`src/rtl/program_counter.sv`:
```
// program_counter: instruction fetch address sequencer for the WRA core.
// Drives the fetch address every cycle; decoder strobes for the current
// instruction select the next address (start/halt, absolute jump and a
// nested zero-overhead hardware-loop stack).
module program_counter #(
   parameter int unsigned ADDR_W     = 10,
   parameter int unsigned LOOP_DEPTH = 4,
   parameter int unsigned LOOP_CNT_W = 16
) (
   input  logic                  clk,
   input  logic                  rst_n,
   input  logic                  start,
   input  logic [ADDR_W-1:0]     start_addr,
   input  logic                  stall,
   input  logic                  jump_en,
   input  logic [ADDR_W-1:0]     jump_addr,
   input  logic                  loop_push,
   input  logic [LOOP_CNT_W-1:0] loop_cnt,
   input  logic [ADDR_W-1:0]     loop_end,
   input  logic                  halt,
   output logic [ADDR_W-1:0]     InstrMemAddr,
   output logic                  running,
   output logic                  done,
   output logic                  loop_err
);

   localparam int unsigned SP_W  = $clog2(LOOP_DEPTH + 1);
   localparam int unsigned IDX_W = (LOOP_DEPTH > 1) ? $clog2(LOOP_DEPTH) : 1;

   typedef enum logic {
      IDLE = 1'b0,
      RUN  = 1'b1
   } state_t;

   state_t                state;
   logic [ADDR_W-1:0]     pc;
   logic [SP_W-1:0]       sp;
   logic [ADDR_W-1:0]     stk_start  [LOOP_DEPTH];
   logic [ADDR_W-1:0]     stk_end    [LOOP_DEPTH];
   logic [LOOP_CNT_W-1:0] stk_remain [LOOP_DEPTH];

   logic [IDX_W-1:0]      top_idx;
   logic [IDX_W-1:0]      push_idx;
   logic                  stack_empty;
   logic                  stack_full;
   logic                  top_hit;
   logic                  push_ok;
   logic [ADDR_W-1:0]     pc_inc;
   logic [ADDR_W-1:0]     skip_addr;

   // The fetch address is the PC register itself: no input-to-output path.
   assign InstrMemAddr = pc;

   // Stack top lookup and next-address candidates for the current PC.
   always_comb begin
      stack_empty = (sp == '0);
      stack_full  = (sp == SP_W'(LOOP_DEPTH));
      top_idx     = '0;
      if (!stack_empty) begin
         top_idx = IDX_W'(sp - 1'b1);
      end
      push_idx  = IDX_W'(sp);
      pc_inc    = pc + 1'b1;
      skip_addr = loop_end + 1'b1;
      top_hit   = !stack_empty && (pc == stk_end[top_idx]);
      push_ok   = !stack_full && (loop_end > pc);
   end

   // Control FSM, PC, loop stack and registered status outputs.
   always_ff @(posedge clk or negedge rst_n) begin
      if (!rst_n) begin
         state    <= IDLE;
         pc       <= '0;
         sp       <= '0;
         running  <= 1'b0;
         done     <= 1'b0;
         loop_err <= 1'b0;
         for (int unsigned i = 0; i < LOOP_DEPTH; i++) begin
            stk_start[i]  <= '0;
            stk_end[i]    <= '0;
            stk_remain[i] <= '0;
         end
      end else begin
         done <= 1'b0;
         case (state)
            IDLE: begin
               if (start) begin
                  pc       <= start_addr;
                  sp       <= '0;
                  loop_err <= 1'b0;
                  running  <= 1'b1;
                  state    <= RUN;
               end
            end
            RUN: begin
               if (stall) begin
                  // hold everything; a pending halt/jump is seen again next cycle
               end else if (halt) begin
                  sp      <= '0;
                  running <= 1'b0;
                  done    <= 1'b1;
                  state   <= IDLE;
               end else if (jump_en) begin
                  pc <= jump_addr;
               end else if (loop_push) begin
                  if (loop_cnt == '0) begin
                     pc <= skip_addr;
                  end else if (push_ok) begin
                     stk_start[push_idx]  <= pc_inc;
                     stk_end[push_idx]    <= loop_end;
                     stk_remain[push_idx] <= loop_cnt;
                     sp                   <= sp + 1'b1;
                     pc                   <= pc_inc;
                  end else begin
                     loop_err <= 1'b1;
                     pc       <= pc_inc;
                  end
               end else if (top_hit) begin
                  if (stk_remain[top_idx] > LOOP_CNT_W'(1)) begin
                     stk_remain[top_idx] <= stk_remain[top_idx] - 1'b1;
                     pc                  <= stk_start[top_idx];
                  end else begin
                     sp <= sp - 1'b1;
                     pc <= pc_inc;
                  end
               end else begin
                  pc <= pc_inc;
               end
            end
            default: begin
               state <= IDLE;
            end
         endcase
      end
   end

endmodule

```
`config.mk`:
```
export PLATFORM = ihp-sg13g2
export DESIGN_NAME = program_counter
export DESIGN_NICKNAME = d
export VERILOG_FILES = /design/src/rtl/program_counter.sv
export SDC_FILE = /design/constraint.sdc
export NUM_CORES = 1
export LEC_CHECK = 0
export BUFFER_PORTS_ARGS = -buffer_cell sg13g2_buf_2
export CAP_MARGIN = 20
export CORE_ASPECT_RATIO = 1.25
export CORE_MARGIN = 20
export CORE_UTILIZATION = 61
export CTS_CLUSTER_DIAMETER = 40
export DETAILED_ROUTE_END_ITERATION = 8
export GPL_TIMING_DRIVEN = 0
export MAX_ROUTING_LAYER = Metal4
export PLACE_DENSITY = 0.82
export SLEW_MARGIN = 40
export SYNTH_ARGS = -nofsm -noshare
export SYNTH_HDL_FRONTEND = slang
export SYNTH_SLANG_ARGS = --single-unit
```
`constraint.sdc`:
```
create_clock -name clk -period 2.2 [get_ports clk]
set_input_delay 0.44 -clock clk [delete_from_list [all_inputs] [get_ports clk]]
set_output_delay 0.44 -clock clk [all_outputs]
set_load 0.05 [all_outputs]
```
## Word-level counts from Yosys, hierarchy flattened

Cells that the tools add are included.

| storage, ports and cells | value |
|---|---|
| register bits after elaboration | 161 |
| latch bits | 0 |
| memory bits (writable) | 0 |
| ROM bits | 0 |
| input bits | 53 |
| output and inout port bits | 13 |
| memories kept | 0 |

| operators by class | value |
|---|---|
| add/subtract/negate cells | 5 |
| $mul | 0 |
| divide/modulo/power cells | 0 |
| order comparisons | 6 |
| equal/unequal tests | 17 |
| shift operators | 0 |
| multiplexer cells | 63 |
| bitwise operators | 7 |
| reduce and logical (&&, ||, !) cells | 16 |

Operators with widths:

| cell | number |
|---|---|
| $mux W64 | 5 |
| $mux W10 | 13 |
| $bwmux W64 | 2 |
| $bwmux W40 | 2 |
| $demux W16 S2 | 2 |
| $mux W16 | 4 |
| $bmux W10 S2 | 2 |
| $bmux W16 S2 | 1 |
| $mux W3 | 9 |
| $reduce_and A7 Y1 | 3 |
| $add A10 B1 Y10 const B | 2 |
| $demux W10 S2 | 1 |
| $pmux W10 S2 | 1 |
| $ne A2 B2 Y1 const B | 9 |
| $gt A16 B1 Y1 const B | 1 |
| $logic_not A16 Y1 | 1 |
| $mux W1 | 16 |
| $sub A16 B1 Y16 const B | 1 |
| $eq A10 B10 Y1 | 1 |
| $gt A10 B10 Y1 | 1 |
| $ne A4 B3 Y1 const B | 2 |
| $ne A4 B4 Y1 const B | 2 |
| $reduce_and A8 Y1 | 1 |
| $ge A3 B3 Y1 const B | 2 |
| 16 further kinds | 30 |

## Depth between registers and ports, before layout

Gate-level depths: netlist of the first run.

| depth | value |
|---|---|
| word-level depth | 14 |
| depth in mapped cells | 15 |
| gate-level depth less buffers | 9 |

## Worst setup path before layout of the first run

Ideal clock, no wire load.

| timing path | value |
|---|---|
| path type | input-to-reg |
| start | input loop_end[0] |
| end | register stk_remain[0] (netlist bit) |
| library setup time | 0.122 ns |
| data arrival time | 1.856 ns |
| data required time | 2.078 ns |
| setup slack | 0.222 ns |
| cell stages on the path | 12 |
| buffers on the path | 4 |
| cells stage by stage | buf_1 and2_1 a221oi_1 a221oi_1 o21ai_1 a21oi_1 nand3_1 buf_1 o21ai_1 buf_2 buf_8 mux2_1 |

| on the way | value |
|---|---|
| longest elaborated chain between the ends | 4 |

Ends and longest elaborated chain:

| item | line | source |
|---|---|---|
| start, declared | 19 | `input logic [ADDR_W-1:0] loop_end,` |
| $gt A10 B10 Y1 | 66 | `push_ok = !stack_full && (loop_end > pc);` |
| $logic_and A1 B1 Y1 | 66 |  |
| $ne A2 B1 Y1 (no line) | -- |  |
| $reduce_and A8 Y1 (no line) | -- |  |
| end signal, assigned by index | 111 | `stk_remain[push_idx] <= loop_cnt;` |
| end signal, assigned by index | 120 | `stk_remain[top_idx] <= stk_remain[top_idx] - 1'b1;` |
| end, declared | 40 | `logic [LOOP_CNT_W-1:0] stk_remain [LOOP_DEPTH];` |

No other way between the ends.
A chain may end at the register's enable or synchronous reset.

## Final worst setup path of the first run

| timing path | value |
|---|---|
| start | register sp[0] |
| end | register stk_remain[45] (netlist bit) |

| on the way | value |
|---|---|
| longest elaborated chain between the ends | 11 |
| elaborated cells on any way between the ends | 40 |
| those cells by class | add/sub: 2; order compare: 5; eq/ne: 3; mux: 18; bitwise: 2; reduce/logical: 10 |

Ends and longest elaborated chain:

| item | line | source |
|---|---|---|
| start, declared | 37 | `logic [SP_W-1:0] sp;` |
| start signal, assigned | 112 | `sp <= sp + 1'b1;` |
| start signal, assigned | 123 | `sp <= sp - 1'b1;` |
| $sub A3 B1 Y3 or $logic_not A3 Y1 (tied branches) | -- |  |
| $mux W2 | 59 | `if (!stack_empty) begin` |
| $not A2 Y3 (not written as such) | 65, 119, 120 |  |
| $bmux W16 S2 (tied with other cells) | 119, 120 |  |
| $mux W16 (not written as such) or $logic_and A1 B1 Y1 (tied branches) | 119, 120 |  |
| $mux W16 (on tied branches) | 119, 120 |  |
| $sub A16 B1 Y16 or $demux W16 S2 (tied branches) | 120 |  |
| $bwmux W64 | 120 |  |
| $mux W64 | 119 | `if (stk_remain[top_idx] > LOOP_CNT_W'(1)) begin` |
| $mux W64 | 118 | `end else if (top_hit) begin` |
| $mux W64 | 105 | `end else if (loop_push) begin` |

Several ways; a longest one is shown, not always the timed one. The select of a mux whose other input is x is not followed.

==> reports/qor.yml, run 1 <==
dr.pass1.iters: 6
yosysTopAreaCell: "dfrbpq_1"
root_buffer: "buf_8"
status: "finished with violations"
power.leakage_nw: 600
dr_total_vias: 10600
arrival_ns: 2.67
seq_area_frac_synth_pct: 44.2
ir_worst_vdd_uv: 13000
busiest_layer: "Metal2"
cts_tree: "built"
metal3_usage_pct: 21.0
drv_fanout: 1
tightest_slew_ns: 0.683
syn-instance-count: 1110
via_per_inst: 7.74
cts_buffers: 49
clock.fmax_ghz: 0.414
switching_share_pct: 31.7
grt_remaining_overflow: 0
final.min_clock_period_ns: 2.42
antenna_cells: 0
p_int_mw: 9.15
syn-num-nets: 1163
antenna_found_initial: 0
cts_buffer_depth: 3
pwr-share-seq_pct: 38.5
ys_types: 37
std_cell_rows: 49
clock_latency_ns: 0.38
violations: "fanout limit, setup timing"
place_congestion: 0.657
end_kind: "register"
drive_gt1_share_pct: 16.2
routed_wl_um: 52900
post-route-period-util_pct: 110
grtUsagemetal2_pct: 36.2
hold_ws_ns: 0.257
finalNonFillerCells: 1372
io_buffers: 56
core_area_sq_um: 28300
clkTransAtPathRegs_ns: 0.03
grt_pass1_wl_um: 74200
drv_slew: 0
relSlewSlack_pct: 72.8
metal4_usage_pct: 4.40
tap_cells: 0
die_y_um: 231
die-area_sq_um: 44600
critPathKind: "reg2reg"
first_iter_violations: 1220
ios: 66
final_nets: 1426
dp.final_hpwl_um: 35900
power_density_nw_per_um2: 603
rsz0062_at_grt: "yes"
start_util_pct: 63.1
wire_per_inst_um: 38.6
hold_class: "in2reg"
cts_hold_buf: 0
drc_errors: 0
startpoint_type: "register"
clock_sinks: 161
die_x_um: 193
wl_metal3_um: 20600
comb_power_share_pct: 37.7
synthTopCellsByArea: "dfrbpq_1 (44%), mux2_1 (13%), o21ai_1 (9.0%)"
setup_tns_ns: -9.97
max_cap_viol_count: 0
syn-cell-area_sq_um: 17800
placed_cells: 1258
p_sw_mw: 4.24
wl_metal4_um: 9390
p_total_mw: 13.4
yosysTopAreaCellShare_pct: 44.2
wl_metal2_um: 22900
required_ns: 2.46
clock_power_share_pct: 23.8
avgSynthCellArea_sq_um: 16.1
grt_usage_pct: 20.6
timing.final.ws_setup_ns: -0.216
hold_viol: 0
ys.warnings.count: 1
clock_skew_ns: 0.0105
area_growth_pct: 24.4
grt_max_degree: 17
ys_ff_latch: 161
final.fill_count: 1013
worst-path-max-fanout: 8
antenna_left: 0
finalSetupViolCount: 77
cts_htree_levels: 5
grt_pass1_vias: 9814
==> flip-flops by register name (all words and copies together), names as in the netlist <==
| register | cells |
|---|---|
| stk_remain | 64 |
| stk_end | 40 |
| stk_start | 40 |
| InstrMemAddr | 10 |
| sp | 3 |
| done | 1 |
| loop_err | 1 |
| running | 1 |
| state | 1 |
==> critical path: stages (launching register included) <==
cell	delay [ns]
dfrbpq_1	0.20
buf_8	0.11
and2_2	0.12
buf_1	0.11
a221oi_1	0.22
buf_1	0.14
nor2_1	0.10
a221oi_1	0.17
buf_4	0.17
and2_1	0.11
buf_8	0.08
nand3_1	0.13
a221oi_1	0.33
o21ai_1	0.16
mux2_1	0.14
==> power groups by stage <==
stage	combinational [mW]	sequential (mW)	clock [mW]
CTS	4.46	5.14	3.15
finish	5.05	5.16	3.18
global route	5.32	5.19	3.29
global placement	3.85	5.16	0
detailed placement	4.09	5.16	0
floorplan	2.77	5.20	0
==> routing by layer <==
metal | share of wire (%) | vias up
Metal2 | 43 | 4922
Metal3 | 39 | 1142
Metal4 | 18 | 0
Metal5 | 0 | -
Metal1 | - | 4556
==> final cells by class <==
cell class / instances / area (sq um) / area share, %
repair buffers: 218 / 2600 / 11.7
multi-input cells: 799 / 8710 / 39.3
clock inverters: 1 / 5.44 / 0.0245
clock buffers: 49 / 1500 / 6.78
inverters: 49 / 270 / 1.22
plain buffers: 95 / 1200 / 5.41
flip-flops and latches: 161 / 7890 / 35.6
==> worst paths after layout <==
path	startpoint	endpoint	slack [ns]	depth (start not counted)
hold / removal	halt	done	0.26	3
hold reg to reg	stk_start[2]	stk_start[2]	0.29	2
setup / recovery	sp[0]	stk_remain[45]	-0.22	14
min in group asynchronous	rst_n	stk_remain[49]	0.59	3
setup reg to reg	sp[0]	stk_remain[45]	-0.22	14
max in group asynchronous	rst_n	stk_end[16]	1.04	5
==> stage by stage <==
step           util (%)  setup slack, ns  instance area [sq um]
2_1_floorplan         -            0.222                  17800
3_3_place_gp       64.9           -0.452                  18300
3_5_place_dp       67.2           -0.951                  19000
4_1_cts            76.0          -0.0651                  21500
5_1_grt            78.5           -0.266                  22200
6_report           78.5           -0.216                  22200
==> repair_timing <==
item                       in CTS  in global routing
setup endpoints to repair     131                130
pin swaps                      18                 30
hold endpoints to repair        0                  0
setup buffers                  30                 40
resized for setup              99                 40
==> logic make-up (layout without fill, tap and decap cells) <==
| group | count (synthesis) | in the layout | share of synthesized area [%] |
|---|---|---|---|
| and+or+nand+nor | 355 | 355 | 16.8 |
| xor gates and xnor gates | 34 | 34 | 2.77 |
| buffers and inverters | 150 | 412 | 7.22 |
| DFF | 161 | 161 | 44.2 |
| muxes | 125 | 125 | 12.9 |
| AOI/OAI and AO/OA | 285 | 285 | 16.0 |
==> cells in the final DEF (no fill, tap or decap), types with 6 or more instances in the layout <==
cell type / netlist / routed
nor2b_1: 17 / 15
xnor2_1: 22 / 22
o21ai_1: 177 / 177
nand2_1: 135 / 133
buf_4: 9 / 16
or2_1: 6 / 6
buf_16: 2 / 37
a22oi_1: 36 / 36
a221oi_1: 35 / 35
nand4_1: 8 / 8
nor4_1: 7 / 6
xor2_1: 12 / 12
nand3_1: 49 / 49
nor2_1: 48 / 47
a21oi_1: 33 / 31
nand2b_1: 23 / 23
and2_1: 28 / 25
buf_8: 7 / 62
mux2_1: 123 / 123
dfrbpq_1: 161 / 160
inv_1: 48 / 48
buf_1: 66 / 168
nor3_1: 15 / 14
buf_2: 17 / 79
==> cells in the mapped netlist <==
library cell,number
a21o_1,3
a21oi_1,33
a21oi_2,1
a221oi_1,35
a22oi_1,36
and2_1,28
and3_1,3
and4_1,1
buf_1,66
buf_16,2
buf_2,17
buf_4,9
buf_8,7
dfrbpq_1,161
inv_1,48
inv_2,1
mux2_1,123
mux4_1,2
nand2_1,135
nand2_2,3
nand2b_1,23
nand3_1,49
nand3b_1,1
nand4_1,8
nor2_1,48
nor2_2,3
nor2b_1,17
nor2b_2,1
nor3_1,15
nor3_2,4
nor4_1,7
nor4_2,1
o21ai_1,177
or2_1,6
or3_1,2
xnor2_1,22
xor2_1,12
Power figures use the tool's default switching activity.
==> run 2: changes to the inputs <==
--- a/config.mk
+++ b/config.mk
@@ -6,15 +6,14 @@
 export NUM_CORES = 1
 export LEC_CHECK = 0
 export BUFFER_PORTS_ARGS = -buffer_cell sg13g2_buf_2
-export CAP_MARGIN = 20
 export CORE_ASPECT_RATIO = 1.25
 export CORE_MARGIN = 20
-export CORE_UTILIZATION = 61
+export CORE_UTILIZATION = 55
 export CTS_CLUSTER_DIAMETER = 40
 export DETAILED_ROUTE_END_ITERATION = 8
 export GPL_TIMING_DRIVEN = 0
 export MAX_ROUTING_LAYER = Metal4
-export PLACE_DENSITY = 0.82
+export PLACE_DENSITY = 0.78
 export SLEW_MARGIN = 40
 export SYNTH_ARGS = -nofsm -noshare
 export SYNTH_HDL_FRONTEND = slang
==> constraint.sdc (replaced) <==
create_clock -name clk -period 2 [get_ports clk]
set_input_delay 0.4 -clock clk [delete_from_list [all_inputs] [get_ports clk]]
set_output_delay 0.4 -clock clk [all_outputs]
set_load 0.05 [all_outputs]
==> reports/qor.yml, run 2 (synthesis gave the netlist of run 1 again) <==
status: "finished with violations"
violations: "fanout limit, setup timing"
wl_metal4_um: 8190
dr.pass1.iters: 7
cts_htree_levels: 5
clock_latency_ns: 0.39
dp.final_hpwl_um: 36800
dr_total_vias: 10300
std_cell_rows: 52
hold_class: "in2reg"
largestRegisters: "stk_remain x64, stk_end x40, stk_start x40"
tap_cells: 0
cts_hold_buf: 0
max_cap_viol_count: 0
grt_pass1_vias: 9657
drive_gt1_share_pct: 16.6
cts_buffer_depth: 3
final.fill_count: 1339
grt_max_degree: 17
final.min_clock_period_ns: 2.40
wire_per_inst_um: 38.0
antenna_left: 0
grtUsagemetal2_pct: 34.8
regMostFlops: "stk_remain"
final_nets: 1422
post-route-period-util_pct: 120
wl_metal2_um: 23400
worst-path-max-fanout: 8
hold_ws_ns: 0.205
clock_skew_ns: 0.0199
power.leakage_nw: 798
p_total_mw: 14.6
die_y_um: 241
die-area_sq_um: 48500
drc_errors: 0
comb_power_share_pct: 37.5
finalSetupViolCount: 77
core_area_sq_um: 31600
finalNonFillerCells: 1368
drv_fanout: 1
seq_area_sq_um: 7890
routed_wl_um: 52000
layout_common_cells: "o21ai_1 (177), dfrbpq_1 (158), buf_1 (157)"
placed_cells: 1258
start_util_pct: 56.4
io_buffers: 56
root_buffer: "buf_8"
metal4_usage_pct: 3.73
fin_util_pct: 69.8
die_x_um: 201
hold_viol: 0
clock_sinks: 161
switching_share_pct: 31.5
grt_usage_pct: 19.4
required_ns: 2.25
grt_remaining_overflow: 0
place_congestion: 0.620
area_growth_pct: 23.7
relSlewSlack_pct: 72.7
clkTransAtPathRegs_ns: 0.03
p_sw_mw: 4.61
clock_power_share_pct: 23.7
ir_worst_vdd_uv: 8270
busiest_layer: "Metal2"
cts_tree: "built"
metal3_usage_pct: 19.5
antenna_found_initial: 0
cts_buffers: 49
pwr-share-seq_pct: 38.8
multi_input_area_sq_um: 8710
p_int_mw: 10.0
antenna_cells: 0
final_common_cell: "o21ai_1"
via_per_inst: 7.53
first_iter_violations: 1102
reg2reg_setup_slack_ns: -0.40
end_kind: "register"
clock.fmax_ghz: 0.416
rsz0062_at_grt: "yes"
timing.final.ws_setup_ns: -0.404
tightest_slew_ns: 0.684
wl_metal3_um: 20400
grt_pass1_wl_um: 75200
arrival_ns: 2.65
ios: 66
critPathKind: "reg2reg"
power_density_nw_per_um2: 664
startpoint_type: "register"
drv_slew: 0
largest_register_ffs: 64
[run 2: cell types whose count changed in the layout (fill, tap and decap cells not counted), moves of 5 or more]
| cell | change |
|---|---|
| buf_1 | -11 |
| buf_4 | +5 |
| buf_8 | -5 |
| buf_2 | +9 |
[run 2: stage by stage]
| step | setup TNS (ns) | worst slack, ns | area, sq um |
|---|---|---|---|
| 3_5_place_dp | -110.38 | -1.22 | 19000 |
| 4_1_cts | -16.18 | -0.279 | 21800 |
| 3_3_place_gp | -160.68 | -0.631 | 18300 |
| 2_1_floorplan | 0 | 0.0621 | 17800 |
| 5_1_grt | -30.99 | -0.494 | 22100 |
| 6_report | -24.69 | -0.404 | 22100 |
[run 2: layout make-up]
| type | count | area share [%] |
|---|---|---|
| Clock inverter | 1 | 0.0247 |
| Multi-Input combinational cell | 799 | 39.5 |
| Timing Repair Buffer | 216 | 11.3 |
| Sequential cell | 161 | 35.8 |
| Clock buffer | 49 | 6.82 |
| Buffer | 93 | 5.30 |
| Inverter | 49 | 1.22 |
[run 2: critical path, stage by stage (launching register included)]
cell and delay, ns:
dfrbpq_1 0.18, buf_8 0.10, or2_1 0.15, buf_4 0.13, nor2_2 0.07, buf_4 0.12
buf_8 0.11, a221oi_1 0.09, a21oi_1 0.09, nand4_1 0.18, nor4_2 0.17, buf_2 0.14
nand2_2 0.11, o21ai_1 0.15, buf_4 0.14, buf_8 0.08, buf_16 0.08, mux2_1 0.17
[run 2: repair_timing]
item,CTS,global route
endpoints found under the setup margin,144,142
setup buffers,52,16
resized for setup,120,25
hold endpoints to repair,0,0
pin swaps,40,28
[run 2: power by group through the flow]
stage,logic [mW],clock network (mW),registers (mW)
after floorplan,3.05,0,5.72
after global placement,4.23,0,5.69
after detailed placement,4.51,0,5.69
after CTS,5.08,3.45,5.65
after global routing,5.80,3.60,5.72
final,5.49,3.48,5.68
[run 2: worst paths after layout]
path | cells past startpoint | endpoint | startpoint
max | 17 | stk_remain[63] | sp[0]
min | 3 | state | start
max reg2reg | 17 | stk_remain[63] | sp[0]
min reg2reg | 2 | stk_start[27] | stk_start[27]
max in group asynchronous | 5 | stk_end[28] | rst_n
min in group asynchronous | 2 | stk_start[19] | rst_n
[run 2: layer usage]
layer	vias to the layer above	share of wire, %
Metal1	4538	-
Metal2	4822	45
Metal3	937	39
Metal4	0	16
Metal5	-	0
==> run 3: changes to the inputs <==
--- a/config.mk
+++ b/config.mk
@@ -6,8 +6,8 @@
 export NUM_CORES = 1
 export LEC_CHECK = 0
 export BUFFER_PORTS_ARGS = -buffer_cell sg13g2_buf_2
+export CAP_MARGIN = 20
 export CORE_ASPECT_RATIO = 1.25
-export CORE_MARGIN = 20
 export CORE_UTILIZATION = 55
 export CTS_CLUSTER_DIAMETER = 40
 export DETAILED_ROUTE_END_ITERATION = 8
==> reports/qor.yml, run 3 (synthesis gave the netlist of run 1 again) <==
status: "finished with violations"
violations: "fanout limit, setup timing"
grt_pass1_vias: 9599
post-route-period-util_pct: 116
die-area_sq_um: 46300
die_y_um: 236
p_total_mw: 14.7
drv_slew: 0
worst-path-max-fanout: 8
routed_wl_um: 51900
p_sw_mw: 4.63
startpoint_type: "register"
tap_cells: 0
largest_register_ffs: 64
drive_gt1_share_pct: 17.4
clock.fmax_ghz: 0.429
area_growth_pct: 24.2
seq_area_sq_um: 7890
drc_errors: 0
cts_tree: "built"
wl_metal2_um: 23300
cpMaxStageDelayCell: "a221oi_1"
max_cap_viol_count: 0
comb_power_share_pct: 37.2
cpPeakStageDelay_ns: 0.28
antenna_cells: 0
finalSetupViolCount: 77
clock_sinks: 161
final_common_cell: "o21ai_1"
switching_share_pct: 31.6
dr_total_vias: 10300
wl_metal4_um: 8180
rsz0062_at_grt: "yes"
via_per_inst: 7.51
final_nets: 1430
hold_viol: 0
power_density_nw_per_um2: 661
die_x_um: 196
final.min_clock_period_ns: 2.33
std_cell_rows: 52
largestRegisters: "stk_remain x64, stk_end x40, stk_start x40"
core_area_sq_um: 31600
clock_power_share_pct: 23.9
ios: 66
place_congestion: 0.640
required_ns: 2.26
dr.pass1.iters: 5
drv_fanout: 1
relSlewSlack_pct: 73.9
reg2reg_setup_slack_ns: -0.33
power.leakage_nw: 782
grt_remaining_overflow: 0
wire_per_inst_um: 37.8
root_buffer: "buf_8"
crit_chain: "buf_8 > inv_2 > buf_4 > buf_2 > buf_4 > a221oi_1 > a21oi_1 > nor3_1 > nand3_1 > or2_1 > nand2_2 > o21ai_1 > buf_4 > buf_8 > buf_8 > buf_16 > mux2_1"
clkTransAtPathRegs_ns: 0.03
hold_class: "in2reg"
critPathKind: "reg2reg"
regMostFlops: "stk_remain"
start_util_pct: 56.4
arrival_ns: 2.59
first_iter_violations: 1213
cts_buffers: 49
grt_max_degree: 17
antenna_left: 0
dp_worst_setup_slack_ns: -1.23
clock_latency_ns: 0.38
timing.final.ws_setup_ns: -0.330
antenna_found_initial: 0
cts_buffer_depth: 3
end_kind: "register"
pwr-share-seq_pct: 38.8
io_buffers: 56
dp.final_hpwl_um: 36600
tightest_slew_ns: 0.656
multi_input_area_sq_um: 8730
wl_metal3_um: 20500
final.fill_count: 1385
cts_htree_levels: 5
ir_worst_vdd_uv: 17800
p_int_mw: 10.0
grt_usage_pct: 20.0
layout_common_cells: "o21ai_1 (177), dfrbpq_1 (159), buf_1 (155)"
grt_pass1_wl_um: 73700
clock_skew_ns: 0.00754
## run 3: final cells by class
class | instances | area share [%]
multi-input cells | 799 | 39.4
flip-flops and latches | 161 | 35.6
repair buffers | 224 | 12.0
clock buffers | 49 | 6.79
plain buffers | 93 | 4.93
inverters | 49 | 1.22
clock inverters | 1 | 0.0246
## run 3: path summary, 6_finish.rpt
path                               start             end  cells after the start
min reg2reg                stk_start[18]   stk_start[18]                      2
min in group asynchronous          rst_n     stk_end[30]                      3
max reg2reg                        sp[0]  stk_remain[55]                     17
max in group asynchronous          rst_n   stk_start[23]                      6
min                                start           state                      3
max                                sp[0]  stk_remain[55]                     17
## run 3: metrics by stage
stage / area, sq um / instances / setup TNS (ns) / util [%] / hold WS [ns]
after floorplan: 17800 / 1110 / 0 / - / 0.260
after global placement: 18300 / 1166 / -164.71 / 58.0 / 0.271
after detailed placement: 19000 / 1258 / -115.85 / 60.1 / 0.275
after CTS: 21700 / 1353 / -12.34 / 68.7 / 0.206
after global routing: 22200 / 1376 / -24.80 / 70.1 / 0.203
final: 22200 / 1376 / -19.02 / 70.1 / 0.217
## run 3: timing repair
action	CTS	global route
cloned	0	0
pin swaps	38	28
setup buffers	50	28
resized for setup	118	38
hold buffers	0	0
endpoints found under the setup margin	144	139
## run 3: metal layers
| metal | share of wire [%] | global-route usage [%] |
|---|---|---|
| Metal4 | 16 | 3.64 |
| Metal3 | 39 | 20.0 |
| Metal5 | 0 | - |
| Metal2 | 45 | 36.4 |
## run 3: power by group through the flow
stage	Clock (mW)	Combinational, mW	Sequential [mW]
CTS	3.47	5.03	5.67
floorplan	0	3.05	5.72
detailed placement	0	4.50	5.69
global placement	0	4.23	5.69
finish	3.51	5.46	5.69
global route	3.63	5.76	5.74
## run 3: critical path: cells and delay by family, from the launching register on
kind / cells / cell delay [ns]
buffers and inverters: 9 / 0.82
muxes: 1 / 0.13
AOI/OAI and AO/OA: 3 / 0.51
DFF: 1 / 0.18
and+or+nand+nor: 4 / 0.54
